**config.mk**
```make
export PLATFORM = ihp-sg13g2
export DESIGN_NAME = mux2_rr_arbiter
export DESIGN_NICKNAME = d
export VERILOG_FILES = /design/src/rtl/mux2_arb_pkg.sv /design/src/rtl/mux2_rr_pick.sv /design/src/rtl/mux2_rr_arbiter.sv
export SDC_FILE = /design/constraint.sdc
export NUM_CORES = 1
export LEC_CHECK = 0
export BUFFER_PORTS_ARGS = -buffer_cell sg13g2_buf_1
export CAP_MARGIN = 25
export CORE_AREA = 25 25 88 91
export CTS_CLUSTER_DIAMETER = 30
export DETAILED_ROUTE_END_ITERATION = 6
export DIE_AREA = 0 0 113 116
export PLACE_DENSITY = 0.3
export SLEW_MARGIN = 20
export SYNTH_ARGS = -nofsm -noshare
export SYNTH_HDL_FRONTEND = slang
export SYNTH_SLANG_ARGS = --single-unit
export TNS_END_PERCENT = 20
```
**constraint.sdc**
```tcl
create_clock -name clk -period 0.9 [get_ports clk]
set_input_delay 0.09 -clock clk [delete_from_list [all_inputs] [get_ports clk]]
set_output_delay 0.09 -clock clk [all_outputs]
set_load 0.05 [all_outputs]
```
**src/rtl/mux2_arb_pkg.sv**
```systemverilog
// Shared definitions for the 2:1 round-robin mux arbiter.
// Source indices double as the mux select and the round-robin "last" value.
package mux2_arb_pkg;

  localparam logic SRC0 = 1'b0;
  localparam logic SRC1 = 1'b1;

  // Output-register occupancy; out_valid is simply (state == FULL).
  typedef enum logic {
    EMPTY = 1'b0,
    FULL  = 1'b1
  } out_state_t;

endpackage

```
**src/rtl/mux2_rr_pick.sv**
```systemverilog
// Combinational round-robin pick between two requesters.
// i_last is the index of the most recently granted source; on contention
// the other source wins.
module mux2_rr_pick
  import mux2_arb_pkg::*;
(
  input  logic i_valid0,
  input  logic i_valid1,
  input  logic i_last,
  output logic o_gnt0,
  output logic o_gnt1
);

  // A lone requester always wins; on contention the source not served last wins.
  always_comb begin
    o_gnt0 = i_valid0 & (~i_valid1 | (i_last == SRC1));
    o_gnt1 = i_valid1 & (~i_valid0 | (i_last == SRC0));
  end

endmodule

```
**src/rtl/mux2_rr_arbiter.sv**
```systemverilog
// Upstream control stage for the 2:1 select mux.
// Arbitrates two valid/ready sources round-robin and holds the chosen word in
// a one-entry output register together with its registered mux select s.
// Optional feature: define MUX2_ARB_CNT_EN to add saturating grant counters
// cnt0/cnt1; without it those ports and counters are absent.
//
// Handshake: a word moves on a rising edge when valid and ready are both high
// on that edge. iN_ready = gntN & space, where space = !out_valid | out_ready,
// so the output register can drain and refill on the same edge with no bubble.
// Readys are combinational from valids, last and out state; during reset they
// still follow the grant logic, so sources must ignore handshakes while
// rst_n is low.
module mux2_rr_arbiter
  import mux2_arb_pkg::*;
#(
  parameter int WIDTH = 1,
  parameter int CNT_W = 16
) (
  input  logic             clk,
  input  logic             rst_n,
  input  logic             i0_valid,
  input  logic [WIDTH-1:0] i0_data,
  output logic             i0_ready,
  input  logic             i1_valid,
  input  logic [WIDTH-1:0] i1_data,
  output logic             i1_ready,
  output logic             out_valid,
  output logic [WIDTH-1:0] out_data,
  input  logic             out_ready,
  output logic             s
`ifdef MUX2_ARB_CNT_EN
  ,
  output logic [CNT_W-1:0] cnt0,
  output logic [CNT_W-1:0] cnt1
`endif
);

  out_state_t       r_state;
  logic [WIDTH-1:0] r_data;
  logic             r_s;
  logic             r_last;

  logic             w_gnt0;
  logic             w_gnt1;
  logic             w_space;
  logic             w_acc0;
  logic             w_acc1;
  logic [WIDTH-1:0] w_mux_data;

  mux2_rr_pick u_pick (
    .i_valid0 (i0_valid),
    .i_valid1 (i1_valid),
    .i_last   (r_last),
    .o_gnt0   (w_gnt0),
    .o_gnt1   (w_gnt1)
  );

  // Space, readys, accepts and the input-side 2:1 data mux steered by the grant.
  always_comb begin
    w_space    = (r_state == EMPTY) | out_ready;
    i0_ready   = w_gnt0 & w_space;
    i1_ready   = w_gnt1 & w_space;
    w_acc0     = i0_valid & i0_ready;
    w_acc1     = i1_valid & i1_ready;
    w_mux_data = w_gnt1 ? i1_data : i0_data;
  end

  // Output-register FSM: load on accept (replacing any word drained this edge),
  // otherwise empty on drain; data and select hold when not loading.
  always_ff @(posedge clk or negedge rst_n) begin
    if (!rst_n) begin
      r_state <= EMPTY;
      r_data  <= '0;
      r_s     <= SRC0;
      r_last  <= SRC1;
    end else if (w_acc0 | w_acc1) begin
      r_state <= FULL;
      r_data  <= w_mux_data;
      r_s     <= w_acc1 ? SRC1 : SRC0;
      r_last  <= w_acc1 ? SRC1 : SRC0;
    end else if (out_ready) begin
      r_state <= EMPTY;
    end
  end

  assign out_valid = (r_state == FULL);
  assign out_data  = r_data;
  assign s         = r_s;

`ifdef MUX2_ARB_CNT_EN
  logic [CNT_W-1:0] r_cnt0;
  logic [CNT_W-1:0] r_cnt1;

  // Per-source accept counters that stick at all-ones instead of wrapping.
  always_ff @(posedge clk or negedge rst_n) begin
    if (!rst_n) begin
      r_cnt0 <= '0;
      r_cnt1 <= '0;
    end else begin
      if (w_acc0 && (r_cnt0 != {CNT_W{1'b1}})) r_cnt0 <= r_cnt0 + 1'b1;
      if (w_acc1 && (r_cnt1 != {CNT_W{1'b1}})) r_cnt1 <= r_cnt1 + 1'b1;
    end
  end

  assign cnt0 = r_cnt0;
  assign cnt1 = r_cnt1;
`else
  // Counter width only matters when the counters are built.
  localparam int unused_cnt_w = CNT_W;
`endif

endmodule
```
After elaboration in Yosys (flattened, before gate mapping)
Index checks and enable logic that the tools add are counted.
{"block": "op_classes", "add_sub_neg": 0, "multipliers": 0, "div": 0, "magnitude_cmp": 0, "eq_ne": 0, "shift": 0, "n_mux": 4, "bitwise": 14, "n_reduce_logical": 1}
{"op": "AND 1 bit", "n": 6}
{"op": "two-way mux 1 bit", "n": 4}
{"op": "inverter 1 bit", "n": 4}
{"op": "OR 1 bit", "n": 4}
{"op": "nonzero test 2 bit", "n": 1}
{"block": "totals", "ff_bits": 4, "latch_bits": 0, "mem_bits_rw": 0, "romBits": 0, "in_bits": 7, "output_inout_bits": 5, "elab_cells": 23, "mem_count": 0}

Depth between registers and ports, before layout
Gate-level depths: netlist of the first run.
{"block": "logic_depth", "depth_word": 7, "mapped_depth": 3, "ltp_nobuf": 3}

Hierarchy
From an unflattened synthesis of the first run, not the netlist that was laid out.
{"block": "hier_totals", "hier_cells": 23, "area_unflattened_um2": 390.1}
{"mod": "mux2_rr_arbiter", "instances": 1, "cells_each": 19, "area_each_um2": 357.4}
{"mod": "mux2_rr_pick", "instances": 1, "cells_each": 4, "area_each_um2": 32.7}

Least setup slack after synthesis of the first run
No wires, ideal clock.
{"block": "synth_path", "path_type": "flip-flop to flip-flop", "from": "register r_state, in the netlist out_valid", "to": "register r_s, in the netlist s", "setup_ns": 0.123, "t_arrival_ns": 0.758, "setup_slack_ns": 0.019, "stages_incl_launch_ff": 4, "path_buffers": 0, "period_less_slack_ns": 0.881, "path_cell_list": "dfrbpq_1 nand2b_2 and3_1 nor2_2"}
{"block": "synth_via", "elab_chain_cells": 5, "word_cells_on_any_way": 8, "cone_classes": "mux (1); bitwise (7)"}
{"item": "from (decl)", "line_no": "mux2_rr_arbiter.sv:38", "rtl": "out_state_t r_state;"}
{"item": "from (signal assigned)", "line_no": "mux2_rr_arbiter.sv:72", "rtl": "r_state <= EMPTY;"}
{"item": "from (signal assigned)", "line_no": "mux2_rr_arbiter.sv:77", "rtl": "r_state <= FULL;"}
{"item": "from (signal assigned)", "line_no": "mux2_rr_arbiter.sv:82", "rtl": "r_state <= EMPTY;"}
{"item": "inverter 1 bit", "line_no": "mux2_rr_arbiter.sv:60", "rtl": "w_space = (r_state == EMPTY) | out_ready;"}
{"item": "OR 1 bit", "line_no": "mux2_rr_arbiter.sv:60"}
{"item": "AND 1 bit", "line_no": "mux2_rr_arbiter.sv:61", "rtl": "i0_ready = w_gnt0 & w_space;"}
{"item": "via i0_ready", "line_no": "mux2_rr_arbiter.sv:23", "rtl": "output logic i0_ready,"}
{"item": "AND 1 bit", "line_no": "mux2_rr_arbiter.sv:63", "rtl": "w_acc0 = i0_valid & i0_ready;"}
{"item": "OR 1 bit", "line_no": "mux2_rr_arbiter.sv:76", "rtl": "end else if (w_acc0 | w_acc1) begin"}
{"item": "to (signal assigned)", "line_no": "mux2_rr_arbiter.sv:79", "rtl": "r_s <= w_acc1 ? SRC1 : SRC0;"}
{"item": "to (decl)", "line_no": "mux2_rr_arbiter.sv:40", "rtl": "logic r_s;"}
The timed path passes the listed nets, and every way through them passes these cells.
A chain may end at the register's enable or synchronous reset.

Worst setup path after layout of the first run
{"block": "layout_path", "from": "register r_last", "to": "output i1_ready"}
{"block": "layout_via", "elab_chain_cells": 4}
{"item": "from (decl)", "line_no": "mux2_rr_arbiter.sv:41", "rtl": "logic r_last;"}
{"item": "from (signal assigned)", "line_no": "mux2_rr_arbiter.sv:80", "rtl": "r_last <= w_acc1 ? SRC1 : SRC0;"}
{"item": "inverter 1 bit", "line_no": "mux2_rr_pick.sv:17", "rtl": "o_gnt1 = i_valid1 & (~i_valid0 | (i_last == SRC0));"}
{"item": "OR 1 bit", "line_no": "mux2_rr_pick.sv:17"}
{"item": "AND 1 bit", "line_no": "mux2_rr_pick.sv:17"}
{"item": "AND 1 bit", "line_no": "mux2_rr_arbiter.sv:62", "rtl": "i1_ready = w_gnt1 & w_space;"}
{"item": "to (decl)", "line_no": "mux2_rr_arbiter.sv:26", "rtl": "output logic i1_ready,"}
No other way between the ends.

==> flow_metrics.env, run 1 <==
export IMPL_powerDensity_nw_per_um2=987
export IMPL_drc=0
export IMPL_dp_slack_ns=0.151
export IMPL_skew_ns=0.00354
export IMPL_grt_usage_pct=1.22
export IMPL_taps=0
export IMPL_fin_util_pct=12.5
export IMPL_synth_nets=31
export IMPL_coreArea_um2=4010
export IMPL_port_buffers=11
export IMPL_fin_ws_ns=0.0906
export IMPL_grt_pass1_vias=237
export IMPL_synth_cells=24
export IMPL_grt_overflow_total=0
export IMPL_diodes=0
export IMPL_cts_sinks=4
export IMPL_drt_wirelength_per_cell_um=27.6
export IMPL_holdWs_ns=0.176
export IMPL_post_dp_hpwl_um=894
export IMPL_dpl_cell_area_um2=472
export IMPL_wl_metal3_um=480
export IMPL_cts_htree_levels=1
export IMPL_layout_nets=47
export IMPL_cp_arrival_ns=0.72
export IMPL_drv_cap=0
export IMPL_cp_slowest_cell="dfrbpq_1"
export IMPL_metal2_length_um=568
export IMPL_worst_setup_path_start_kind="flop"
export IMPL_root_buffer="buf_2"
export IMPL_cp_end_kind="primary output"
export IMPL_status="completed"
export IMPL_ys_types=13
export IMPL_required_ns=0.81
export IMPL_max_clock_freq_ghz=1.24
export IMPL_grt_pass1_wl_um=1500
export IMPL_worstPathMaxFanout=4
export IMPL_yosysTopAreaCell="dfrbpq_1"
export IMPL_gr_usage_metal4_pct=0
export IMPL_fin_crit_sh_pct=89.9
export IMPL_clk_pin_slew_ns=0.03
export IMPL_peakVddDrop_mv=1.14
export IMPL_cpPeakStageDelay_ns=0.21
export IMPL_totalPowerFinal_uw=496
export IMPL_layout_min_cycle_time_ns=0.809
export IMPL_row_count=17
export IMPL_die_h_um=116
export IMPL_antenna_left=0
export IMPL_dieArea_um2=13100
export IMPL_yosys_area_top_type_share_pct=50.0
export IMPL_setup_viol=0
export IMPL_route_metal4_wl_um=0
export IMPL_gr_usage_metal2_pct=2.81
export IMPL_first_pass_iters=2
export IMPL_clkLatencyLatePin_ns=0.14
export IMPL_drt_initial_drc_count=7
export IMPL_leakage_nw=218
export IMPL_cts_tree="done"
export IMPL_die_x_um=113
export IMPL_netlist_top_cells_area="dfrbpq_1 (50%), nand2b_2 (7.4%), a21oi_1 (6.9%), and3_1 (6.5%), and2_1 (4.6%)"
export IMPL_fanout_violations=0
export IMPL_grt_busiest_layer="Metal2"
export IMPL_rsz0062_at_grt="no"
export IMPL_relSlewSlack_pct=91.1
export IMPL_worstSetupPathType="reg -> out"
export IMPL_antenna_found_initial=0
export IMPL_synth_seq_area_share_pct=50.0
export IMPL_vias_per_cell=5.37
export IMPL_synth_area_um2=392
export IMPL_vias=204
export IMPL_hold_path_class="in -> reg"
export IMPL_slew_violations=0
export IMPL_stdcell_area_um2=503
export IMPL_synth_warnings=1
export IMPL_final_cell_mix="buf_1 (9), buf_2 (5), dfrbpq_1 (4), a21oi_1 (3), inv_1 (3)"
export IMPL_synth_seq_cells=4
export IMPL_cp_cell_sequence="nand2b_2, and3_1, buf_2"
export IMPL_fin_tns_setup_ns=0
export IMPL_syn2layout_area_growth_pct=28.2
export IMPL_gp_routability_congestion=0.471
export IMPL_numCtsBuffers=3
export IMPL_instances_no_fill=38
export IMPL_syn_avg_cell_area_um2=16.3
export IMPL_drt_wl_total_um=1050
export IMPL_dp_cells=35
export IMPL_worst_slew_pin_slew_ns=0.223
export IMPL_pin_count=12
export IMPL_drive_gt1_share_pct=21.1
export IMPL_grt_max_degree=9
export IMPL_metal3_usage_pct=2.13
export IMPL_finalHoldViolations=0
export IMPL_start_util_pct=9.77
export IMPL_clk_path_buf_depth=2
export IMPL_layout_commonest_cell="buf_1"
path summary, 6_finish.rpt:
check | from | endpoint | slack (ns) | depth (start not counted)
min reg2reg | out_data | out_data | 0.29 | 2
max | r_last | i1_ready | 0.09 | 3
min | i0_data | out_data | 0.18 | 4
min in group asynchronous | rst_n | s | 0.21 | 1
max reg2reg | r_last | out_data | 0.25 | 3
max in group asynchronous | rst_n | out_data | 0.67 | 1
power by group:
| group | total [mW] | internal, mW | switching [mW] |
|---|---|---|---|
| logic | 0.108 | 0.0360 | 0.0724 |
| registers | 0.276 | 0.265 | 0.0110 |
| clock network | 0.112 | 0.0650 | 0.0464 |
cell usage after synthesis (all sizes together):
cell type / instances
a221oi: 1
inv: 3
nand2: 2
o21ai: 1
dfrbpq: 4
and3: 2
and2: 2
nand2b: 2
nor2: 2
a21oi: 3
a21o: 1
a22oi: 1
worst max-delay path, delay by kind of cell, from the launching register on:
kind	cells	cell delay [ns]
and+or+nand+nor	2	0.23
DFF	1	0.21
buffers and inverters	1	0.14
cell families (layout without fill, tap and decap cells):
group,count (synthesis),in the layout,share of synthesized area [%]
AO/OA/AOI/OAI,7,7,19.0
buffers and inverters,3,17,4.17
flip-flops,4,4,50.0
AND/OR/NAND/NOR,10,10,26.9
registers in the layout, summed over array words and instances, names as in the netlist:
name       flops
out_data       1
out_valid      1
s              1
r_last         1
final cells by class:
type | instances | area [µm²]
clock buffers | 3 | 27.2
fillers | 317 | 3510
inverters | 3 | 16.3
multi-input cells | 17 | 180
flip-flops and latches | 4 | 196
repair buffers | 11 | 83.5
layer usage:
layer / share of wire, % / vias up
Metal1: - / 113
Metal2: 54 / 91
Metal3: 46 / 0
Metal4: 0 / 0
Metal5: 0 / -
what timing repair did:
item / CTS / global route
hold buffers: 0 / 0
endpoints found under the hold margin: 0 / 0
resized for setup: 0 / 2
setup endpoints to repair: 0 / 2
setup buffers: 0 / 0
No activity file was read; power rests on OpenSTA's default activity.
==> inputs of run 2 (changes only) <==
--- a/config.mk
+++ b/config.mk
@@ -7,10 +7,10 @@
 export LEC_CHECK = 0
 export BUFFER_PORTS_ARGS = -buffer_cell sg13g2_buf_1
 export CAP_MARGIN = 25
-export CORE_AREA = 25 25 88 91
+export CORE_AREA = 20 20 83 86
 export CTS_CLUSTER_DIAMETER = 30
 export DETAILED_ROUTE_END_ITERATION = 6
-export DIE_AREA = 0 0 113 116
+export DIE_AREA = 0 0 103 106
 export PLACE_DENSITY = 0.3
 export SLEW_MARGIN = 20
 export SYNTH_ARGS = -nofsm -noshare
==> run 2 against run 1 <==
Net effect: clock power about the same; sequential cell count unchanged; sequential share of layout area decreased by 0.55 points; via count increased by 7.8%; die area decreased by 17%; final cell count increased by 2.6%; total power increased by 0.88%; non-clock buffer count increased by 1; core utilization increased by 0.98 points.
==> flow_metrics.env, run 2 (synthesis gave the netlist of run 1 again) <==
export IMPL_gp_routability_congestion=0.500
export IMPL_vias_per_cell=5.64
export IMPL_syn2layout_area_growth_pct=30.1
export IMPL_start_util_pct=10.4
export IMPL_antenna_found_initial=0
export IMPL_drt_wl_total_um=975
export IMPL_p_seq_share_pct=55.1
export IMPL_worst_slew_pin_slew_ns=0.227
export IMPL_drv_cap=0
export IMPL_dp_slack_ns=0.162
export IMPL_rsz0062_at_grt="no"
export IMPL_max_clock_freq_ghz=1.24
export IMPL_fanout_violations=0
export IMPL_leakage_nw=204
export IMPL_fin_ws_ns=0.0918
export IMPL_grt_usage_pct=1.57
export IMPL_cp_end_kind="primary output"
export IMPL_clkLatencyLatePin_ns=0.14
export IMPL_status="completed"
export IMPL_required_ns=0.81
export IMPL_skew_ns=0.00348
export IMPL_grt_max_degree=9
export IMPL_taps=0
export IMPL_port_buffers=11
export IMPL_fin_crit_sh_pct=89.8
export IMPL_layout_nets=48
export IMPL_fin_tns_setup_ns=0
export IMPL_hold_path_class="in -> reg"
export IMPL_first_pass_iters=2
export IMPL_drc=0
export IMPL_powerDensity_nw_per_um2=982
export IMPL_fin_util_pct=13.5
export IMPL_diodes=0
export IMPL_comb_power_share_pct=22.3
export IMPL_grt_overflow_total=0
export IMPL_post_dp_hpwl_um=837
export IMPL_relSlewSlack_pct=90.9
export IMPL_peakVddDrop_mv=1.57
export IMPL_setup_viol=0
export IMPL_grt_pass1_wl_um=1660
export IMPL_pin_count=12
export IMPL_coreArea_um2=3770
export IMPL_slew_violations=0
export IMPL_root_buffer="buf_2"
export IMPL_die_x_um=103
export IMPL_numCtsBuffers=3
export IMPL_cts_tree="done"
export IMPL_worstSetupPathType="reg -> out"
export IMPL_die_h_um=106
export IMPL_clk_path_buf_depth=2
export IMPL_finalHoldViolations=0
export IMPL_cp_arrival_ns=0.72
export IMPL_layout_commonest_cell="buf_1"
export IMPL_worstPathMaxFanout=4
export IMPL_grt_pass1_vias=259
export IMPL_power_switching_uw=133
export IMPL_drt_wirelength_per_cell_um=25.0
export IMPL_vias=220
export IMPL_drt_initial_drc_count=17
export IMPL_cts_htree_levels=1
export IMPL_final_cell_mix="buf_1 (10), buf_2 (5), dfrbpq_1 (4), a21oi_1 (3), inv_1 (3)"
export IMPL_clk_pin_slew_ns=0.03
export IMPL_worst_setup_path_start_kind="flop"
export IMPL_internal_power_uw=367
export IMPL_cts_sinks=4
export IMPL_layout_min_cycle_time_ns=0.808
export IMPL_clkPwrFrac_pct=22.6
export IMPL_dieArea_um2=10900
export IMPL_row_count=16
export IMPL_drive_gt1_share_pct=20.5
export IMPL_postCtsHoldBufs=0
export IMPL_power_switching_share_pct=26.6
export IMPL_antenna_left=0
==> run 2: path summary, 6_finish.rpt <==
path	cells past startpoint	end	slack [ns]	startpoint
max in group asynchronous	1	out_data	0.67	rst_n
worst min-delay path	4	out_data	0.18	i0_data
worst max-delay path	3	i1_ready	0.09	r_last
min in group asynchronous	1	s	0.20	rst_n
worst min register to register	2	out_data	0.30	out_data
worst max register to register	4	r_last	0.24	out_valid
==> run 2: layout make-up <==
| cell class | instances | area [µm²] |
|---|---|---|
| clock buffer | 3 | 27.2 |
| fill | 292 | 3260 |
| inverter | 3 | 16.3 |
| multi-input combinational | 17 | 180 |
| sequential | 4 | 196 |
| timing repair buffer | 12 | 90.7 |
==> run 2: metrics by stage <==
step | hold slack (ns) | power, mW | instances | area, µm²
detailed placement | 0.290 | 0.388 | 36 | 479
global route | 0.192 | 0.529 | 39 | 510
global placement | 0.289 | 0.390 | 36 | 479
finish | 0.182 | 0.501 | 39 | 510
CTS | 0.182 | 0.503 | 39 | 506
floorplan | 0.187 | 0.354 | 24 | 392
==> run 2: critical path, stage by stage (launching register included) <==
cell,delay [ns]
dfrbpq_1,0.20
nand2b_2,0.11
and3_1,0.12
buf_2,0.15
==> run 2: per-layer routing <==
| metal | wire (µm) | track usage [%] | share of wire, % | vias up |
|---|---|---|---|---|
| Metal1 | - | - | - | 116 |
| Metal2 | 248 | 1.98 | 25 | 104 |
| Metal3 | 727 | 3.95 | 75 | 0 |
| Metal4 | 0 | 0 | 0 | 0 |
| Metal5 | 0 | 0 | 0 | - |
==> run 2: what timing repair did <==
action | CTS | global route
gates resized for setup | 0 | 2
setup buffers | 0 | 0
setup endpoints to repair | 0 | 2
==> run 2: power groups by stage <==
stage / combinational, mW / clock, mW / sequential [mW]
floorplan: 0.0493 / 0 / 0.304
global placement: 0.113 / 0 / 0.277
detailed placement: 0.110 / 0 / 0.278
CTS: 0.111 / 0.116 / 0.276
global route: 0.123 / 0.129 / 0.277
finish: 0.112 / 0.113 / 0.276
==> inputs of run 3 (changes only) <==
--- a/config.mk
+++ b/config.mk
@@ -15,5 +15,6 @@
 export SLEW_MARGIN = 20
 export SYNTH_ARGS = -nofsm -noshare
 export SYNTH_HDL_FRONTEND = slang
+export SYNTH_HIERARCHICAL = 1
 export SYNTH_SLANG_ARGS = --single-unit
 export TNS_END_PERCENT = 20
==> run 3 against run 2 <==
Net effect: sequential share of layout area shrank 0.93 points; fmax shrank 3.7%; synthesized area shrank 0.46%; sequential power grew 15%; largest power group unchanged; core utilization grew 0.34 points; register-to-register slack lost 0.18 ns; worst hold slack gained 0.013 ns; largest cell class unchanged; final cell count shrank 5.1%.
==> flow_metrics.env, run 3 <==
export IMPL_status="completed"
export IMPL_grt_pass1_wl_um=1340
export IMPL_leakage_nw=204
export IMPL_rrSetupSlack_ns=0.06
export IMPL_ys_types=12
export IMPL_die_x_um=103
export IMPL_layout_min_cycle_time_ns=0.839
export IMPL_syn2layout_area_growth_pct=34.0
export IMPL_skew_ns=0.000638
export IMPL_synth_seq_area_share_pct=50.2
export IMPL_antenna_left=0
export IMPL_worstPathMaxFanout=3
export IMPL_clk_pin_slew_ns=0.03
export IMPL_peakVddDrop_mv=1.59
export IMPL_synth_most_common_cell="dfrbpq_1"
export IMPL_taps=0
export IMPL_grt_usage_pct=1.28
export IMPL_dpl_cell_area_um2=470
export IMPL_synth_nets=30
export IMPL_drive_gt1_share_pct=27.0
export IMPL_grt_overflow_total=0
export IMPL_rsz0062_at_grt="no"
export IMPL_drv_cap=0
export IMPL_drt_wirelength_per_cell_um=23.9
export IMPL_port_buffers=11
export IMPL_coreArea_um2=3770
export IMPL_power_switching_share_pct=29.8
export IMPL_vias_per_cell=5.65
export IMPL_cp_end_kind="flop"
export IMPL_clkPwrFrac_pct=17.0
export IMPL_cts_tree="done"
export IMPL_max_clock_freq_ghz=1.19
export IMPL_worst_slew_pin_slew_ns=0.221
export IMPL_synth_seq_cells=4
export IMPL_synth_warnings=4
export IMPL_root_buffer="buf_2"
export IMPL_dieArea_um2=10900
export IMPL_ys_top_cells_by_count="dfrbpq_1 (4), and2_1 (3), inv_1 (3)"
export IMPL_synth_area_um2=390
export IMPL_cts_sinks=4
export IMPL_relSlewSlack_pct=91.2
export IMPL_gp_routability_congestion=0.526
export IMPL_cp_arrival_ns=0.86
export IMPL_fanout_violations=0
export IMPL_row_count=16
export IMPL_hold_path_class="in -> async"
export IMPL_power_switching_uw=186
export IMPL_route_metal4_wl_um=0
export IMPL_layout_commonest_cell="buf_1"
export IMPL_wl_metal3_um=650
export IMPL_slew_violations=0
export IMPL_drc=0
export IMPL_cts_setup_buffers=0
export IMPL_yosys_area_top_type_share_pct=50.2
export IMPL_comb_power_share_pct=32.1
export IMPL_cts_htree_levels=1
export IMPL_grt_max_degree=6
export IMPL_diodes=0
export IMPL_p_seq_share_pct=50.9
export IMPL_critPathCapture="out_data"
export IMPL_setup_viol=0
export IMPL_syn_avg_cell_area_um2=17.0
export IMPL_netlist_top_cells_area="dfrbpq_1 (50%), mux2_1 (9.3%), and2_1 (7.0%), nand2_2 (5.6%), a21oi_1 (4.7%)"
export IMPL_finalHoldViolations=0
export IMPL_critPathLaunch="r_last"
export IMPL_start_util_pct=10.3
export IMPL_clk_path_buf_depth=2
export IMPL_worstSetupPathType="reg -> reg"
export IMPL_drt_wl_total_um=886
export IMPL_layout_nets=46
export IMPL_vias=209
export IMPL_fin_crit_sh_pct=93.2
export IMPL_pin_count=12
export IMPL_die_h_um=106
export IMPL_worst_setup_path_start_kind="flop"
export IMPL_final_cell_mix="buf_1 (9), buf_2 (4), dfrbpq_1 (4), and2_1 (3)"
export IMPL_fin_tns_setup_ns=0
export IMPL_synth_ff_type="dfrbpq_1"
export IMPL_yosysTopAreaCell="dfrbpq_1"
export IMPL_postCtsHoldBufs=0
export IMPL_clkLatencyLatePin_ns=0.13
export IMPL_required_ns=0.92
export IMPL_post_dp_hpwl_um=754
export IMPL_numCtsBuffers=3
export IMPL_drt_initial_drc_count=6
export IMPL_powerDensity_nw_per_um2=1200
export IMPL_first_pass_iters=3
export IMPL_worst_r2r_endpoint="out_data"
export IMPL_stdcell_area_um2=523
export IMPL_internal_power_uw=438
export IMPL_grt_pass1_vias=237
export IMPL_nFillCells=286
export IMPL_antenna_found_initial=0
export IMPL_metal2_length_um=236
export IMPL_synth_cells=23
export IMPL_r2r_cells=6
export IMPL_worstReg2RegStart="r_last"
## run 3: changes by cell type after synthesis, moves of 2 or more
| cell | change |
|---|---|
| and3_1 | -2 |
| mux2_1 | +2 |
| nand2_1 | -2 |
| nand2_2 | +2 |
| nand2b_1 | +2 |
## run 3: cell families (layout without fill, tap and decap cells)
kind of cell / count (synthesis) / count (layout) / synth area share (%)
AND/OR/NAND/NOR: 10 / 10 / 25.6
AO/OA/AOI/OAI: 4 / 4 / 10.7
multiplexers: 2 / 2 / 9.30
flip-flops: 4 / 4 / 50.2
buffers and inverters: 3 / 17 / 4.19
## run 3: layout make-up
class / instances / area (µm²) / area share (%)
multi-input cells: 16 / 183 / 35.1
clock buffers: 3 / 27.2 / 5.21
flip-flops and latches: 4 / 196 / 37.5
repair buffers: 11 / 98.0 / 18.8
inverters: 3 / 18.1 / 3.47
## run 3: metal layers
layer | GRT usage, % | vias up | share of wire, %
Metal5 | 0 | - | 0
Metal4 | 0 | 0 | 0
Metal3 | 3.16 | 0 | 73
Metal2 | 1.70 | 103 | 27
Metal1 | - | 106 | -
## run 3: worst min path at each step
| stage | startpoint | slack [ns] | endpoint | depth (start not counted) |
|---|---|---|---|---|
| after floorplan | rst_n | 0.19 | out_data | 0 |
| after detailed placement | s | 0.30 | s | 1 |
| after global placement | s | 0.31 | s | 1 |
| final | rst_n | 0.20 | s | 1 |
| after global routing | rst_n | 0.20 | s | 1 |
| after CTS | i1_valid | 0.19 | out_valid | 3 |
## run 3: power by group through the flow
stage / clock network, mW / logic, mW / registers [mW]
3_5_place_dp: 0 / 0.188 / 0.320
5_1_grt: 0.121 / 0.213 / 0.324
4_1_cts: 0.109 / 0.191 / 0.319
2_1_floorplan: 0 / 0.0813 / 0.376
3_3_place_gp: 0 / 0.190 / 0.320
6_report: 0.106 / 0.200 / 0.318
## run 3: what timing repair did
action,4_1_cts,5_1_grt
pin swaps,0,0
setup endpoints to repair,2,3
resized for setup,2,4
## run 3: worst max-delay path, stage by stage, from the launching register on
cell and delay, ns:
dfrbpq_1 0.17, inv_2 0.04, nand2b_1 0.07, and2_1 0.10, nand2_2 0.07, a22oi_1 0.09, mux2_1 0.17
## run 3: stage by stage
stage / std cells / power (mW) / utilization [%] / hold slack, ns / setup WS (ns)
finish: 37 / 0.625 / 13.8 / 0.196 / 0.0610
global route: 37 / 0.658 / 13.8 / 0.202 / 0.00672
CTS: 37 / 0.619 / 13.3 / 0.191 / 0.0230
detailed placement: 34 / 0.508 / 12.5 / 0.305 / 0.0578
global placement: 34 / 0.510 / 12.5 / 0.307 / 0.0327
floorplan: 23 / 0.458 / - / 0.187 / 0.113
